`src/rtl/spi_pkg.sv`:
```
// Shared types and defaults for the SPI mode-0 slave.
// Optional underrun reporting is enabled with SPI_SLV_UNDERRUN_EN.
package spi_pkg;

  typedef enum logic {IDLE, ACTIVE} spi_slv_state_e;

  localparam int SPI_DATA_W_DFLT = 8;
  localparam int SPI_SYNC_MIN    = 2;

  // Fewer than two stages would leave the pins metastable-prone.
  function automatic int spi_sync_depth(input int stages);
    return (stages < SPI_SYNC_MIN) ? SPI_SYNC_MIN : stages;
  endfunction

endpackage

```
`src/rtl/spi_slave_if.sv`:
```
// Host-side word interface of the SPI slave: transmit shadow load and receive word.
interface spi_slave_if import spi_pkg::*; #(
  parameter int DATA_W = SPI_DATA_W_DFLT
);
  logic [DATA_W-1:0] tx_data;
  logic              tx_load;
  logic              tx_ready;
  logic [DATA_W-1:0] rx_data;
  logic              rx_valid;
  logic              busy;

  modport master (
    output tx_data, tx_load,
    input  tx_ready, rx_data, rx_valid, busy
  );

  modport slave (
    input  tx_data, tx_load,
    output tx_ready, rx_data, rx_valid, busy
  );
endinterface

```
`src/rtl/spi_sync_edge.sv`:
```
// Multi-stage synchroniser for a raw pin, with one-cycle rise/fall events
// taken against the previous synchronised value.
module spi_sync_edge import spi_pkg::*; #(
  parameter int   SYNC_STAGES = SPI_SYNC_MIN,
  parameter logic RST_VAL     = 1'b0
) (
  input  logic clk,
  input  logic rst_n,
  input  logic din,
  output logic sync,
  output logic rise,
  output logic fall
);

  logic [SYNC_STAGES-1:0] stage_reg;
  logic [SYNC_STAGES-1:0] stage_next;
  logic                   prev_reg;

  generate
    for (genvar gi = 0; gi < SYNC_STAGES; gi++) begin : g_stage
      if (gi == 0) begin : g_first
        assign stage_next[gi] = din;
      end else begin : g_rest
        assign stage_next[gi] = stage_reg[gi-1];
      end
    end
  endgenerate

  always_ff @(posedge clk or negedge rst_n) begin
    if (!rst_n) begin
      stage_reg <= {SYNC_STAGES{RST_VAL}};
      prev_reg  <= RST_VAL;
    end else begin
      stage_reg <= stage_next;
      prev_reg  <= stage_reg[SYNC_STAGES-1];
    end
  end

  assign sync = stage_reg[SYNC_STAGES-1];
  assign rise = sync & ~prev_reg;
  assign fall = ~sync & prev_reg;

endmodule

```
`src/rtl/spi_slave.sv`:
```
// SPI mode-0 slave, oversampling sclk/cs_n/mosi in the clk domain (sclk <= clk/4).
// Define SPI_SLV_UNDERRUN_EN to add the sticky tx_underrun flag and err_clr input.
module spi_slave import spi_pkg::*; #(
  parameter int DATA_W      = SPI_DATA_W_DFLT,
  parameter int SYNC_STAGES = SPI_SYNC_MIN
) (
  input  logic        clk,
  input  logic        rst_n,
  spi_slave_if.slave  host,
  input  logic        sclk,
  input  logic        mosi,
  input  logic        cs_n,
  output logic        miso,
  output logic        miso_oe
`ifdef SPI_SLV_UNDERRUN_EN
  ,
  input  logic        err_clr,
  output logic        tx_underrun
`endif
);

  localparam int SYNC_N = spi_sync_depth(SYNC_STAGES);
  localparam int CNT_W  = $clog2(DATA_W + 1);

  logic sclk_sync, sclk_rise, sclk_fall;
  logic cs_sync, cs_rise, cs_fall;
  logic unused_sync;

  spi_sync_edge #(.SYNC_STAGES(SYNC_N), .RST_VAL(1'b0)) u_sclk_sync (
    .clk   (clk),
    .rst_n (rst_n),
    .din   (sclk),
    .sync  (sclk_sync),
    .rise  (sclk_rise),
    .fall  (sclk_fall)
  );

  spi_sync_edge #(.SYNC_STAGES(SYNC_N), .RST_VAL(1'b1)) u_cs_sync (
    .clk   (clk),
    .rst_n (rst_n),
    .din   (cs_n),
    .sync  (cs_sync),
    .rise  (cs_rise),
    .fall  (cs_fall)
  );

  assign unused_sync = sclk_sync ^ cs_sync;

  // mosi needs the same latency as sclk so the sampled bit lines up with the rise event.
  logic [SYNC_N-1:0] mosi_pipe_reg;
  logic [SYNC_N-1:0] mosi_pipe_next;
  logic              mosi_sync;

  generate
    for (genvar gi = 0; gi < SYNC_N; gi++) begin : g_mosi
      if (gi == 0) begin : g_first
        assign mosi_pipe_next[gi] = mosi;
      end else begin : g_rest
        assign mosi_pipe_next[gi] = mosi_pipe_reg[gi-1];
      end
    end
  endgenerate

  always_ff @(posedge clk or negedge rst_n) begin
    if (!rst_n) mosi_pipe_reg <= '0;
    else        mosi_pipe_reg <= mosi_pipe_next;
  end

  assign mosi_sync = mosi_pipe_reg[SYNC_N-1];

  spi_slv_state_e    state_reg;
  logic [DATA_W-1:0] shadow_reg;
  logic              shadow_full_reg;
  logic [DATA_W-1:0] tx_shift_reg;
  logic [DATA_W-1:0] rx_shift_reg;
  logic [DATA_W-1:0] rx_data_reg;
  logic              rx_valid_reg;
  logic [CNT_W-1:0]  bit_cnt_reg;
  logic              reload_pending_reg;
  logic              miso_reg;
  logic              miso_oe_reg;

  logic              consume;
  logic              load_accept;
  logic [DATA_W-1:0] word_src;
  logic [DATA_W-1:0] shadow_next;
  logic              shadow_full_next;
  logic [DATA_W-1:0] rx_word_next;

  // A word begins at the cs_n fall, and again on the sclk fall after each completed word.
  assign consume = ((state_reg == IDLE) && cs_fall) ||
                   ((state_reg == ACTIVE) && !cs_rise && sclk_fall && reload_pending_reg);

  assign load_accept  = host.tx_load & ~shadow_full_reg;
  assign word_src     = shadow_full_reg ? shadow_reg : '0;
  assign rx_word_next = {rx_shift_reg[DATA_W-2:0], mosi_sync};

  always_comb begin
    shadow_next      = shadow_reg;
    shadow_full_next = shadow_full_reg;
    if (load_accept) begin
      shadow_next      = host.tx_data;
      shadow_full_next = 1'b1;
    end else if (consume) begin
      shadow_full_next = 1'b0;
    end
  end

  always_ff @(posedge clk or negedge rst_n) begin
    if (!rst_n) begin
      state_reg          <= IDLE;
      shadow_reg         <= '0;
      shadow_full_reg    <= 1'b0;
      tx_shift_reg       <= '0;
      rx_shift_reg       <= '0;
      rx_data_reg        <= '0;
      rx_valid_reg       <= 1'b0;
      bit_cnt_reg        <= '0;
      reload_pending_reg <= 1'b0;
      miso_reg           <= 1'b0;
      miso_oe_reg        <= 1'b0;
    end else begin
      rx_valid_reg    <= 1'b0;
      shadow_reg      <= shadow_next;
      shadow_full_reg <= shadow_full_next;
      case (state_reg)
        IDLE: begin
          if (cs_fall) begin
            state_reg          <= ACTIVE;
            tx_shift_reg       <= word_src;
            miso_reg           <= word_src[DATA_W-1];
            miso_oe_reg        <= 1'b1;
            bit_cnt_reg        <= '0;
            reload_pending_reg <= 1'b0;
          end
        end
        ACTIVE: begin
          if (cs_rise) begin
            // Any partial word is dropped silently.
            state_reg          <= IDLE;
            miso_reg           <= 1'b0;
            miso_oe_reg        <= 1'b0;
            bit_cnt_reg        <= '0;
            reload_pending_reg <= 1'b0;
          end else if (sclk_rise) begin
            rx_shift_reg <= rx_word_next;
            if (bit_cnt_reg == CNT_W'(DATA_W - 1)) begin
              rx_data_reg        <= rx_word_next;
              rx_valid_reg       <= 1'b1;
              bit_cnt_reg        <= '0;
              reload_pending_reg <= 1'b1;
            end else begin
              bit_cnt_reg <= bit_cnt_reg + CNT_W'(1);
            end
          end else if (sclk_fall) begin
            if (reload_pending_reg) begin
              tx_shift_reg       <= word_src;
              miso_reg           <= word_src[DATA_W-1];
              reload_pending_reg <= 1'b0;
            end else if ((bit_cnt_reg != '0) && (bit_cnt_reg < CNT_W'(DATA_W))) begin
              tx_shift_reg <= {tx_shift_reg[DATA_W-2:0], 1'b0};
              miso_reg     <= tx_shift_reg[DATA_W-2];
            end
          end
        end
        default: state_reg <= IDLE;
      endcase
    end
  end

`ifdef SPI_SLV_UNDERRUN_EN
  logic underrun_reg;

  // A new underrun in the clearing cycle keeps the flag set.
  always_ff @(posedge clk or negedge rst_n) begin
    if (!rst_n)                          underrun_reg <= 1'b0;
    else if (consume && !shadow_full_reg) underrun_reg <= 1'b1;
    else if (err_clr)                    underrun_reg <= 1'b0;
  end

  assign tx_underrun = underrun_reg;
`endif

  assign host.tx_ready = ~shadow_full_reg;
  assign host.rx_data  = rx_data_reg;
  assign host.rx_valid = rx_valid_reg;
  assign host.busy     = (state_reg == ACTIVE);
  assign miso          = miso_reg;
  assign miso_oe       = miso_oe_reg;

endmodule
```
`src/flat_wrapper.sv`:
```
// flat-port wrapper written by rule: the top's interface ports become plain ports
module spi_slave_flat import spi_pkg::*;
#(
  parameter int DATA_W      = SPI_DATA_W_DFLT,
  parameter int SYNC_STAGES = SPI_SYNC_MIN
)
  (clk, rst_n, sclk, mosi, cs_n, miso, miso_oe, host_tx_data, host_tx_load, host_tx_ready, host_rx_data, host_rx_valid, host_busy);
  spi_slave_if #(.DATA_W(DATA_W)) host_i ();
  input  logic clk;
  input  logic rst_n;
  input  logic sclk;
  input  logic mosi;
  input  logic cs_n;
  output logic miso;
  output logic miso_oe;
  input wire logic [$bits(host_i.tx_data)-1:0] host_tx_data;
  input wire logic [$bits(host_i.tx_load)-1:0] host_tx_load;
  output wire logic [$bits(host_i.tx_ready)-1:0] host_tx_ready;
  output wire logic [$bits(host_i.rx_data)-1:0] host_rx_data;
  output wire logic [$bits(host_i.rx_valid)-1:0] host_rx_valid;
  output wire logic [$bits(host_i.busy)-1:0] host_busy;
  assign host_i.tx_data = host_tx_data;
  assign host_i.tx_load = host_tx_load;
  assign host_tx_ready = host_i.tx_ready;
  assign host_rx_data = host_i.rx_data;
  assign host_rx_valid = host_i.rx_valid;
  assign host_busy = host_i.busy;
  spi_slave #(.DATA_W(DATA_W), .SYNC_STAGES(SYNC_STAGES)) u_core (.clk(clk), .rst_n(rst_n), .host(host_i), .sclk(sclk), .mosi(mosi), .cs_n(cs_n), .miso(miso), .miso_oe(miso_oe));
endmodule
```
`config.mk`:
```
export PLATFORM = asap7
export DESIGN_NAME = spi_slave_flat
export DESIGN_NICKNAME = d
export VERILOG_FILES = /design/src/rtl/spi_pkg.sv /design/src/rtl/spi_slave_if.sv /design/src/rtl/spi_sync_edge.sv /design/src/rtl/spi_slave.sv /design/src/flat_wrapper.sv
export SDC_FILE = /design/constraint.sdc
export NUM_CORES = 1
export LEC_CHECK = 0
export ABC_AREA = 1
export BUFFER_PORTS_ARGS = -buffer_cell BUFx2_ASAP7_75t_R
export CAP_MARGIN = 20
export CELL_PAD_IN_SITES_DETAIL_PLACEMENT = 0
export CELL_PAD_IN_SITES_GLOBAL_PLACEMENT = 2
export CORE_MARGIN = 1
export CORE_UTILIZATION = 40
export CORNER = TC
export DETAILED_ROUTE_END_ITERATION = 6
export PLACE_DENSITY = 0.83
export SLEW_MARGIN = 20
export SYNTH_ARGS = -nofsm -noshare
export SYNTH_HDL_FRONTEND = slang
export SYNTH_SLANG_ARGS = --single-unit
export TNS_END_PERCENT = 10
```
`constraint.sdc`:
```
# times in ps, capacitances in fF
create_clock -name clk -period 310 [get_ports clk]
set_input_delay 46.5 -clock clk [delete_from_list [all_inputs] [get_ports clk]]
set_output_delay 46.5 -clock clk [all_outputs]
set_load 1 [all_outputs]
```
; Word-level counts from Yosys, hierarchy flattened
; Index checks and enable logic that the tools add are counted.
[op_classes]
n_eq_ne = 13
mux = 38
n_lt_le_gt_ge = 1
bitwise = 12
n_reduce_logical = 16
n_addsub = 1
[ops]
columns = op, count
row1 = 7-bit 2-to-1 mux, 6
row2 = 1-bit 2-to-1 mux, 21
row3 = 4-bit 2-to-1 mux, 4
row4 = 7-bit one-hot mux with 2 select lines, 1
row5 = 8-bit 2-to-1 mux, 1
row6 = 1-bit one-hot mux with 2 select lines, 4
row7 = 4-bit one-hot mux with 2 select lines, 1
row8 = 4-bit AND reduction, 2
row9 = 1-bit inverter, 7
row10 = 2-bit by 1-bit inequality test with 1-bit output (second input constant), 3
row11 = 3-bit by 1-bit inequality test with 1-bit output (second input constant), 2
row12 = 3-bit inequality test (second input constant), 2
row13 = 3-bit AND reduction, 2
row14 = 1-bit AND, 5
row15 = 1-bit logical AND, 5
row16 = 5-bit AND reduction, 1
row17 = 4-bit by 1-bit adder with 4-bit output (second input constant), 1
row18 = 4-bit by 3-bit == test with 1-bit output (second input constant), 1
row19 = 4-bit < comparator (second input constant), 1
row20 = 2-bit inequality test (second input constant), 2
row21 = 4-bit by 1-bit inequality test with 1-bit output (second input constant), 1
row22 = 4-bit by 3-bit inequality test with 1-bit output (second input constant), 1
row23 = 4-bit inequality test (second input constant), 1
row24 = 2-bit AND reduction, 2
row25 = 4 further kinds, 4
[totals]
out_inout_bits = 13
input_bits = 14
ff_bits = 48
elab_cells = 97

; Depth between registers and ports, before layout
; Gate-level depths: netlist of run 1.
[depth]
depth_word = 9
ltp_mapped = 8
ltp_nobuf = 7

; By module
; Synthesis of run 1 repeated with hierarchy kept, for this count alone.
[hier_totals]
hier_cells = 218
hier_area_um2 = 33.301
[by_module_without_submodules]
columns = mod, instances, seq_area_each_um2, area_each_um2, cells_each
row1 = spi_slave, 1, 15.921, 30.093, 200
row2 = spi_sync_edge, 2, 1.137, 1.604, 9

; Least setup slack after synthesis of run 1
; OpenSTA, ideal clock, no wires.
[synth_timing]
path_kind = register to register
from = reg u_core.u_cs_sync.stage_reg[1]
to = reg u_core.rx_data_reg[6] (netlist: u_core.host.rx_data[6])
arrival_time_ps = 240.3
n_path_buf = 1
stages_incl_launch_ff = 9
synth_period_minus_slack_ps = 267.3
setup_ps = 26.9
required_time_ps = 283.1
setup_slack_ps = 42.7
cell_sequence = DFFASRHQNx1 INVx4 AOI21x1 NAND2x2 INVx6 NAND2x2 BUFx12f NAND2x2 OAI21x1
[synth_between]
elab_chain_len = 3
[synth_lines]
columns = item, line_no
row1 = "start, declared", spi_sync_edge.sv:15  ; logic [SYNC_STAGES-1:0] stage_reg;
row2 = "start signal, assigned", spi_sync_edge.sv:31  ; stage_reg <= {SYNC_STAGES{RST_VAL}};
row3 = "start signal, assigned", spi_sync_edge.sv:34  ; stage_reg <= stage_next;
row4 = 1-bit AND, spi_sync_edge.sv:40  ; assign rise = sync & ~prev_reg;
row5 = 1-bit inverter (no source line), --
row6 = 4-bit AND reduction (no source line), --
row7 = "end signal, assigned", spi_slave.sv:148  ; rx_data_reg <= rx_word_next;
row8 = "end, declared", spi_slave.sv:76  ; logic [DATA_W-1:0] rx_data_reg;
; Every way passes these cells.
; A chain may end at the register's enable or synchronous reset.

; Worst setup path after layout of run 1
[layout_timing]
from = reg u_core.u_cs_sync.stage_reg[1]
to = reg u_core.rx_data_reg[7] (netlist: u_core.host.rx_data[7])
; Same word-level chain as after synthesis.

==> metrics.cfg, run 1 <==
[cts]
cts-buffers-inserted = 5
cts_tree = built
cts.sinks = 48
cts_setup_buffers = 0
clock_latency_ps = 56
htree_levels = 2
clk_pin_slew_ps = 41
cts_buffer_depth = 2
cts-root-buf = BUFx2

[timing]
period_needed_ps = 282
hold_viol_final = 0
grt_setup_unrepaired = false
slew_violations = 0
worstMarginPinSlew_ps = 99.0
clock_skew_ps = 5.10
finalSetupViolCount = 0
max_freq_mhz = 3540
hold_slack_ps = 2.89
fin_crit_sh_pct = 91.0
setup-tns-final_ps = 0
max_slew_margin_pct = 69.1

[yosys]
syn_avg_cell_area_um2 = 0.150
synth_area_um2 = 33.8
syn_inst = 226
ys.flop_type = DFFASRHQNx1
async_flop_share_pct = 100
ys_seq_area_share_pct = 53.8
ys_seq_elements = 48
yosys_warnings = 1
synth_cell_type_count = 19

[hold_path]
worst_hold_path.endpoint = u_core.shadow_reg[2]$_DFFE_PN0P_
hold_depth = 2
hold_path_class = primary input to flip-flop
hp-start = host_tx_data[2]

[critical_path]
crit_arrival_ps = 320
path_class = flip-flop to flip-flop
r2r_end = u_core.host.rx_data[7]$_DFFE_PN0P_
crit-reg2reg-launch = u_core.u_cs_sync.stage_reg[1]$_DFF_PN1_
regToRegSetupSlack_ps = 28
required_ps = 347
path_max_fanout = 17
endpoint_kind = flip-flop
critPathMostFrequentCell = NAND2x2
ff2ff_path_depth = 7
slowest_delay_ps = 86
slowest_stage = DFFASRHQNx1
cp-start-kind = flip-flop
path_cells = INVx4, AOI21x1, NAND2x2, INVx6, NAND2x2, NAND2x1, OAI21x1

[drt]
wl_per_cell_um = 1.39
drtIter0Drc = 46
via_count = 2081
drtPass1Iterations = 2
final_antenna_net_count = 0
vias_per_cell = 5.46
drc = 0
drt_wl_total_um = 530

[layout]
syn2layout_area_growth_pct = 20.4
nets = 329
fillers = 478
layout-drive-gt1-share_pct = 19.0
antenna_cells = 0

[global_route]
globalRouteTotalUtil_pct = 5.65
grt_overflow = 0
grt_max_degree = 30
grt_pass1_vias = 2023
grt_pass1_wl_um = 904

[job]
maxCapViolCount = 0

[place]
gp_congestion = 0.516
hpwl_um = 404
portBuffers = 26

[power_and_ir_drop]
pwr_density_cell_nw_per_um2 = 12300
leakage_nw = 24.8
peakVddDrop_mv = 3.22

[floorplanning]
pin_count = 27
start_util_pct = 41.6
die_h_um = 11.2
die_area_um2 = 125
coreArea_um2 = 81.3
die_w_um = 11.2
row_count = 33

[status]
outcome = finished clean

## through the flow
| stage | instance area [um2] | power (mW) | instances | worst slack, ps | util (%) |
|---|---|---|---|---|---|
| finish | 40.7 | 0.500 | 381 | 27.7 | 50.1 |
| global route | 40.7 | 0.523 | 381 | 15.0 | 50.1 |
| CTS | 40.6 | 0.505 | 379 | 27.9 | 49.9 |
| detailed placement | 39.6 | 0.430 | 365 | 32.0 | 48.7 |
| global placement | 39.6 | 0.430 | 365 | 36.3 | 48.7 |
| floorplan | 35.9 | 0.401 | 273 | 42.7 | - |
## power by group
part | switching [mW] | internal, mW
sequential | 0.0399 | 0.211
combinational | 0.0969 | 0.0766
clock | 0.0564 | 0.0193
## cell usage in the layout (no fill, tap or decap)
master        n
TIEHIx1      48
INVx1        35
AND2x2        2
OAI21x1      22
DFFASRHQNx1  48
INVx6         1
INVx3         4
AO21x1       18
OA21x2        3
NAND2x2       3
OR3x1         8
BUFx3         6
INVx4         1
AOI21x1      17
NAND2x1      18
BUFx2        40
NAND3x1       2
NOR2x1       39
## routing by layer
metal | routed length (um) | GRT usage [%]
M7 | 0 | 0
M6 | 0 | 0
M5 | 23 | 1.96
M4 | 30 | 1.88
M3 | 264 | 11.4
M2 | 212 | 12.4
## kinds of logic (layout without fill, tap and decap cells)
kind of cell / after synthesis / in the layout / synth area share (%)
other: 1 / 48 / 0.129
and+or+nand+nor: 72 / 72 / 19.6
buffers and inverters: 45 / 87 / 7.50
DFF: 48 / 48 / 53.8
AOI/OAI and AO/OA: 60 / 60 / 19.0
## worst max-delay path: cells and delay by family, from the launching register on
kind	cells	cell delay, ps
AOI/OAI and AO/OA	2	29
and+or+nand+nor	3	105
buffers and inverters	2	37
DFF	1	86
## layout make-up
type / instances / area, um2 / area share (%)
Tap cell: 66 / 1.92 / 4.72
Sequential cell: 48 / 18.2 / 44.7
Clock inverter: 2 / 0.146 / 0.358
Tie cell: 48 / 2.10 / 5.15
Inverter: 39 / 1.88 / 4.62
Multi-Input combinational cell: 132 / 13.0 / 32.0
Timing Repair Buffer: 41 / 3.08 / 7.55
Clock buffer: 5 / 0.365 / 0.895
## synthesized netlist by cell type, types with 3 or more instances
library cell	n	share of area (%)
DFFASRHQNx1	48	54
NOR2x1	39	10
INVx1	35	4.5
OAI21x1	22	7.6
AO21x1	18	4.7
NAND2x1	18	4.7
AOI21x1	17	5.9
OR3x1	8	2.1
BUFx2	3	0.65
NAND2x2	3	1.3
OA21x2	3	0.91
## worst max path at each step
stage / from / endpoint / slack, ps / depth (start not counted)
after floorplan: u_core.u_cs_sync.stage_reg[1]$_DFF_PN1_ / u_core.host.rx_data[6]$_DFFE_PN0P_ / 43 / 8
after global placement: u_core.u_cs_sync.stage_reg[1]$_DFF_PN1_ / u_core.host.rx_data[5]$_DFFE_PN0P_ / 36 / 7
after detailed placement: u_core.u_cs_sync.stage_reg[1]$_DFF_PN1_ / u_core.host.rx_data[5]$_DFFE_PN0P_ / 32 / 7
after CTS: u_core.u_cs_sync.stage_reg[1]$_DFF_PN1_ / u_core.host.rx_data[3]$_DFFE_PN0P_ / 28 / 7
after global routing: u_core.u_cs_sync.stage_reg[1]$_DFF_PN1_ / u_core.host.rx_data[7]$_DFFE_PN0P_ / 15 / 7
final: u_core.u_cs_sync.stage_reg[1]$_DFF_PN1_ / u_core.host.rx_data[7]$_DFFE_PN0P_ / 28 / 7
## repair_timing
action | CTS | global route
setup endpoints to repair | 0 | 0
endpoints found under the hold margin | 19 | 2
hold buffers | 7 | 2
resized for setup | 0 | 0
No activity file was read; power rests on OpenSTA's default activity.
==> inputs of run 2 (changes only) <==
--- a/config.mk
+++ b/config.mk
@@ -14,9 +14,11 @@
 export CORE_UTILIZATION = 40
 export CORNER = TC
 export DETAILED_ROUTE_END_ITERATION = 6
-export PLACE_DENSITY = 0.83
-export SLEW_MARGIN = 20
+export PLACE_DENSITY = 0.85
+export SLEW_MARGIN = 0
 export SYNTH_ARGS = -nofsm -noshare
 export SYNTH_HDL_FRONTEND = slang
+export SYNTH_HIERARCHICAL = 1
+export SYNTH_MINIMUM_KEEP_SIZE = 0
 export SYNTH_SLANG_ARGS = --single-unit
 export TNS_END_PERCENT = 10
==> metrics.cfg, run 2 <==
[status]
outcome = complete, but fails checks
failed_checks = hold timing

[yosys]
ys_seq_elements = 48
synth_top_area_share_pct = 54.6
syn_avg_cell_area_um2 = 0.153
synth_cell_type_count = 24
ys.flop_type = DFFASRHQNx1
async_flop_share_pct = 100
syn_inst = 218
ys_seq_area_share_pct = 54.6
yosys-top-cells-count = DFFASRHQNx1, INVx1, OAI21x1
synth_area_leader_cell = DFFASRHQNx1
synth_area_um2 = 33.3
yosys_warnings = 35
yosysMostFrequentCell = DFFASRHQNx1
yosys-top-cells-area = DFFASRHQNx1, OAI21x1, AO21x1

[floorplanning]
pin_count = 27
start_util_pct = 41.2
coreArea_um2 = 80.8
row_count = 33
die_w_um = 11.1
die_area_um2 = 124
die_h_um = 11.1

[place]
hpwl_um = 385
dp_slack_ps = 28.4
portBuffers = 26
gp_congestion = 0.530

[drt]
drtIter0Drc = 26
drt_wl_total_um = 519
vias_per_cell = 5.59
via_count = 2084
drc = 0
wl_per_cell_um = 1.39
final_antenna_net_count = 0
drtPass1Iterations = 2

[critical_path]
slowest_stage = DFFASRHQNx1
cp-start-kind = flip-flop
slowest_delay_ps = 80
path_cells = INVx2, NOR2x1, NOR2x2, INVx1, OR3x1, OAI21x1
endpoint_kind = flip-flop
cp_top_family = simple AND/OR/NAND/NOR gates
crit_arrival_ps = 321
path_max_fanout = 9
path_class = flip-flop to flip-flop
critPathBufInv = 2
regToRegSetupSlack_ps = 25
required_ps = 347

[layout]
syn2layout_area_growth_pct = 21.4
nets = 322
final_cell_mix = DFFASRHQNx1, TIEHIx1, BUFx2
layout-drive-gt1-share_pct = 23.8
final-seq-area_um2 = 18.2
fillers = 443
utilization_pct = 50.0
antenna_cells = 0
multi_input_area_um2 = 12.5

[timing]
worst_slack_ps = 25.2
hold_slack_ps = -1.46
setup-tns-final_ps = 0
max_freq_mhz = 3510
max_slew_margin_pct = 58.1
grt_setup_unrepaired = false
hold_viol_final = 1
fin_crit_sh_pct = 91.9
worstMarginPinSlew_ps = 134
finalSetupViolCount = 0
clock_skew_ps = 5.39
slew_violations = 0
period_needed_ps = 285

[cts]
cts-buffers-inserted = 5
cts_buffer_depth = 2
clk_pin_slew_ps = 41
cts_resized = 0
clock_latency_ps = 56
htree_levels = 2
cts_tree = built
cts.sinks = 48
cts_setup_buffers = 0
cts-root-buf = BUFx2

[hold_path]
hold_path_class = primary input to asynchronous set/reset pin

[job]
maxCapViolCount = 0

[global_route]
grt_pass1_wl_um = 905
globalRouteTotalUtil_pct = 5.64
grt_max_degree = 28
grt_pass1_vias = 2004
grt_overflow = 0

[power_and_ir_drop]
leakage_nw = 24.7
pwr_density_cell_nw_per_um2 = 12500
peakVddDrop_mv = 2.90

-- run 2: changes by cell type after synthesis, moves of 2 or more --
cell / change
OA22x2: +6
OR3x1: -2
NOR2x1: -23
TIEHIx1: +2
AND2x2: +2
OAI21x1: +15
NOR2x2: +3
INVx1: +2
AOI21x1: -13
AO21x1: +3
AND3x1: +2
OA21x2: -2
INVx2: +2
NAND2x1: -5
-- run 2: cell type report --
type | instances | area share [%]
Multi-Input combinational cell | 119 | 30.8
Sequential cell | 48 | 45.0
Tap cell | 66 | 4.76
Clock inverter | 1 | 0.180
Tie cell | 48 | 5.19
Inverter | 42 | 4.91
Timing Repair Buffer | 44 | 8.23
Clock buffer | 5 | 0.902
-- run 2: path summary, 6_finish.rpt --
kind                                                                start                                        end  cells after the start
worst max register to register        u_core/u_cs_sync/prev_reg$_DFF_PN1_         u_core/host.rx_data[0]$_DFFE_PN0P_                      6
worst min register to register  u_core/u_sclk_sync/stage_reg[0]$_DFF_PN0_  u_core/u_sclk_sync/stage_reg[1]$_DFF_PN0_                      1
max in group asynchronous                                           rst_n         u_core/rx_shift_reg[6]$_DFFE_PN0P_                      2
min in group clk                                                     sclk  u_core/u_sclk_sync/stage_reg[0]$_DFF_PN0_                      3
worst min-delay path                                                rst_n           u_core/shadow_reg[0]$_DFFE_PN0P_                      1
worst max-delay path                  u_core/u_cs_sync/prev_reg$_DFF_PN1_         u_core/host.rx_data[0]$_DFFE_PN0P_                      6
-- run 2: worst reg2reg max path: stages, from the launching register on --
cell         delay (ps)
DFFASRHQNx1          80
INVx2                14
NOR2x1               27
NOR2x2               25
INVx1                29
OR3x1                67
OAI21x1              25
-- run 2: timing repair --
action / 4_1_cts / 5_1_grt
hold buffers: 6 / 8
hold endpoints to repair: 3 / 8
setup endpoints to repair: 0 / 0
-- run 2: kinds of logic (layout without fill, tap and decap cells) --
group / count (synthesis) / in the layout / share of synthesized area, %
DFF: 48 / 48 / 54.6
buffers and inverters: 48 / 92 / 7.57
AOI/OAI and AO/OA: 70 / 70 / 23.2
and+or+nand+nor: 49 / 49 / 14.1
other: 3 / 48 / 0.394
-- run 2: metal layers --
| metal | GRT usage, % | up-vias | wire (um) | part of all wire [%] |
|---|---|---|---|---|
| M6 | 0 | 0 | 0 | 0 |
| M5 | 2.04 | 0 | 19 | 3.7 |
| M3 | 11.5 | 80 | 261 | 50 |
| M4 | 1.73 | 19 | 31 | 6.0 |
| M1 | - | 818 | - | - |
| M2 | 12.3 | 1167 | 207 | 40 |
| M7 | 0 | - | 0 | 0 |
-- run 2: metrics by stage --
step	area (um2)	instances	hold WS (ps)	total power, mW
floorplan	35.3	263	19.8	0.405
global placement	39.0	353	46.8	0.436
detailed placement	39.0	353	47.1	0.436
CTS	39.8	365	0.535	0.508
global route	40.4	373	2.50	0.527
finish	40.4	373	-1.46	0.505
-- run 2: report_power, final --
part	leakage, nW	switching (mW)	internal (mW)
clock network	0.418	0.0550	0.0181
logic	16.6	0.102	0.0826
registers	7.67	0.0395	0.208
total	24.7	0.196	0.308
==> inputs of run 3 (changes only) <==
--- a/config.mk
+++ b/config.mk
@@ -18,7 +18,5 @@
 export SLEW_MARGIN = 0
 export SYNTH_ARGS = -nofsm -noshare
 export SYNTH_HDL_FRONTEND = slang
-export SYNTH_HIERARCHICAL = 1
-export SYNTH_MINIMUM_KEEP_SIZE = 0
 export SYNTH_SLANG_ARGS = --single-unit
 export TNS_END_PERCENT = 10
==> metrics.cfg, run 3 (synthesis gave the netlist of run 1 again) <==
[job]
maxCapViolCount = 0

[cts]
cts_tree = built
cts-root-buf = BUFx2
postCtsHoldBufs = 8
htree_levels = 2
clock_latency_ps = 56
clk_pin_slew_ps = 41
cts_resized = 0
cts.sinks = 48
cts-buffers-inserted = 5
cts_buffer_depth = 2
cts_setup_buffers = 0

[critical_path]
cp-start-kind = flip-flop
endpoint = u_core.host.rx_data[7]$_DFFE_PN0P_
required_ps = 348
crit_arrival_ps = 318
crit-reg2reg-launch = u_core.u_cs_sync.stage_reg[1]$_DFF_PN1_
slowest_delay_ps = 86
critPathMostFrequentCell = NAND2x2
slowest_stage = DFFASRHQNx1
critPathLaunch = u_core.u_cs_sync.stage_reg[1]$_DFF_PN1_
ff2ff_path_depth = 7
r2r_end = u_core.host.rx_data[7]$_DFFE_PN0P_
endpoint_kind = flip-flop
path_max_fanout = 17
regToRegSetupSlack_ps = 30
path_cells = INVx4, AOI21x1, NAND2x2, INVx6, NAND2x2, NAND2x1, OAI21x1
path_class = flip-flop to flip-flop

[drt]
drc = 0
wl_per_cell_um = 1.38
final_antenna_net_count = 0
drt_wl_total_um = 531
wl_m3_um = 254
drt-m2-wl_um = 225
drtIter0Drc = 47
vias_per_cell = 5.39
wl_m4_um = 28
drtPass1Iterations = 3
via_count = 2074

[power_and_ir_drop]
leakage_nw = 25.2
swShare_pct = 37.8
combPwrFrac_pct = 33.8
pwr_density_cell_nw_per_um2 = 12500
peakVddDrop_mv = 2.64
seqPwrFrac_pct = 48.8
cellInternalPower_uw = 320
p_total_uw = 515
clock_power_share_pct = 17.5
p_switching_uw = 195

[place]
hpwl_um = 394
portBuffers = 26
gp_congestion = 0.526

[timing]
grt_setup_unrepaired = false
period_needed_ps = 280
worstMarginPinSlew_ps = 104
clock_skew_ps = 5.14
setup-tns-final_ps = 0
hold_viol_final = 0
fin_crit_sh_pct = 90.5
slew_violations = 0
finalSetupViolCount = 0
max_freq_mhz = 3570
max_slew_margin_pct = 67.6

[layout]
syn2layout_area_growth_pct = 21.6
nets = 332
final_cell_mix = DFFASRHQNx1, TIEHIx1, BUFx2
layout-drive-gt1-share_pct = 20.1
antenna_cells = 0
fillers = 475

[global_route]
grt_max_degree = 28
grt_overflow = 0
grt_pass1_vias = 2007
grt_pass1_wl_um = 909
globalRouteTotalUtil_pct = 5.63

[floorplanning]
die_h_um = 11.2
row_count = 33
die_w_um = 11.2
pin_count = 27
start_util_pct = 41.6
coreArea_um2 = 81.3
die_area_um2 = 125

[hold_path]
hold_path_class = primary input to flip-flop

[status]
outcome = finished clean

run 3: cell types whose count changed in the layout (fill, tap and decap cells not counted), moves of 2 or more:
cell     change
NOR2x1      +23
OAI21x1     -15
AOI21x1     +13
OA22x2       -6
NAND2x1      +5
AO21x1       -3
BUFx3        +3
NOR2x2       -3
AND2x2       -2
AND3x1       -2
INVx1        -2
INVx2        -2
OA21x2       +2
OR3x1        +2
run 3: metrics by stage:
stage	util (%)	hold WS [ps]	worst slack, ps	instance area (um2)	cells
2_1_floorplan	-	19.8	42.7	35.9	273
5_1_grt	50.6	0.0723	18.1	41.1	385
6_report	50.6	3.11	29.6	41.1	385
3_5_place_dp	48.7	46.9	33.2	39.6	365
3_3_place_gp	48.7	46.9	37.1	39.6	365
4_1_cts	50.2	0.00676	29.6	40.9	381
run 3: how the worst min path moves through the flow:
stage | start | end | slack (ps) | cells past startpoint
2_1_floorplan | rst_n | u_core.u_cs_sync.prev_reg$_DFF_PN1_ | 20 | 0
3_3_place_gp | u_core.mosi_pipe_reg[0]$_DFF_PN0_ | u_core.mosi_pipe_reg[1]$_DFF_PN0_ | 47 | 1
3_5_place_dp | u_core.mosi_pipe_reg[0]$_DFF_PN0_ | u_core.mosi_pipe_reg[1]$_DFF_PN0_ | 47 | 1
4_1_cts | host_tx_data[6] | u_core.shadow_reg[6]$_DFFE_PN0P_ | 0.007 | 2
5_1_grt | host_tx_data[2] | u_core.shadow_reg[2]$_DFFE_PN0P_ | 0.07 | 2
6_report | host_tx_data[1] | u_core.shadow_reg[1]$_DFFE_PN0P_ | 3 | 2
run 3: power groups by stage:
stage                     Combinational (mW)  Clock, mW  Sequential [mW]
after floorplan                        0.148          0            0.252
after global placement                 0.172          0            0.257
after detailed placement               0.172          0            0.257
after CTS                              0.175     0.0927            0.252
after global routing                   0.186     0.0971            0.255
final                                  0.174     0.0899            0.251
run 3: area by class of cell:
cell class              count  area [um2]  area share (%)
flip-flops and latches     48        18.2            44.2
tie cells                  48        2.10            5.10
well taps                  66        1.92            4.68
clock buffers               7       0.612            1.49
repair buffers             44        3.30            8.01
multi-input cells         132        13.0            31.7
clock inverters             1      0.0875           0.213
inverters                  39        1.88            4.57
run 3: routing by layer:
layer	part of all wire, %	GRT usage [%]	up-vias
M1	-	-	837
M2	42	13.1	1158
M3	48	10.6	56
M4	5.3	1.92	23
M5	4.3	1.96	0
M6	0	0	0
M7	0	0	-
run 3: worst max-delay path: cells and delay by family (launching register included):
kind,cells,cell delay (ps)
DFF,1,86
AOI/OAI and AO/OA,2,29
and+or+nand+nor,3,104
buffers and inverters,2,36
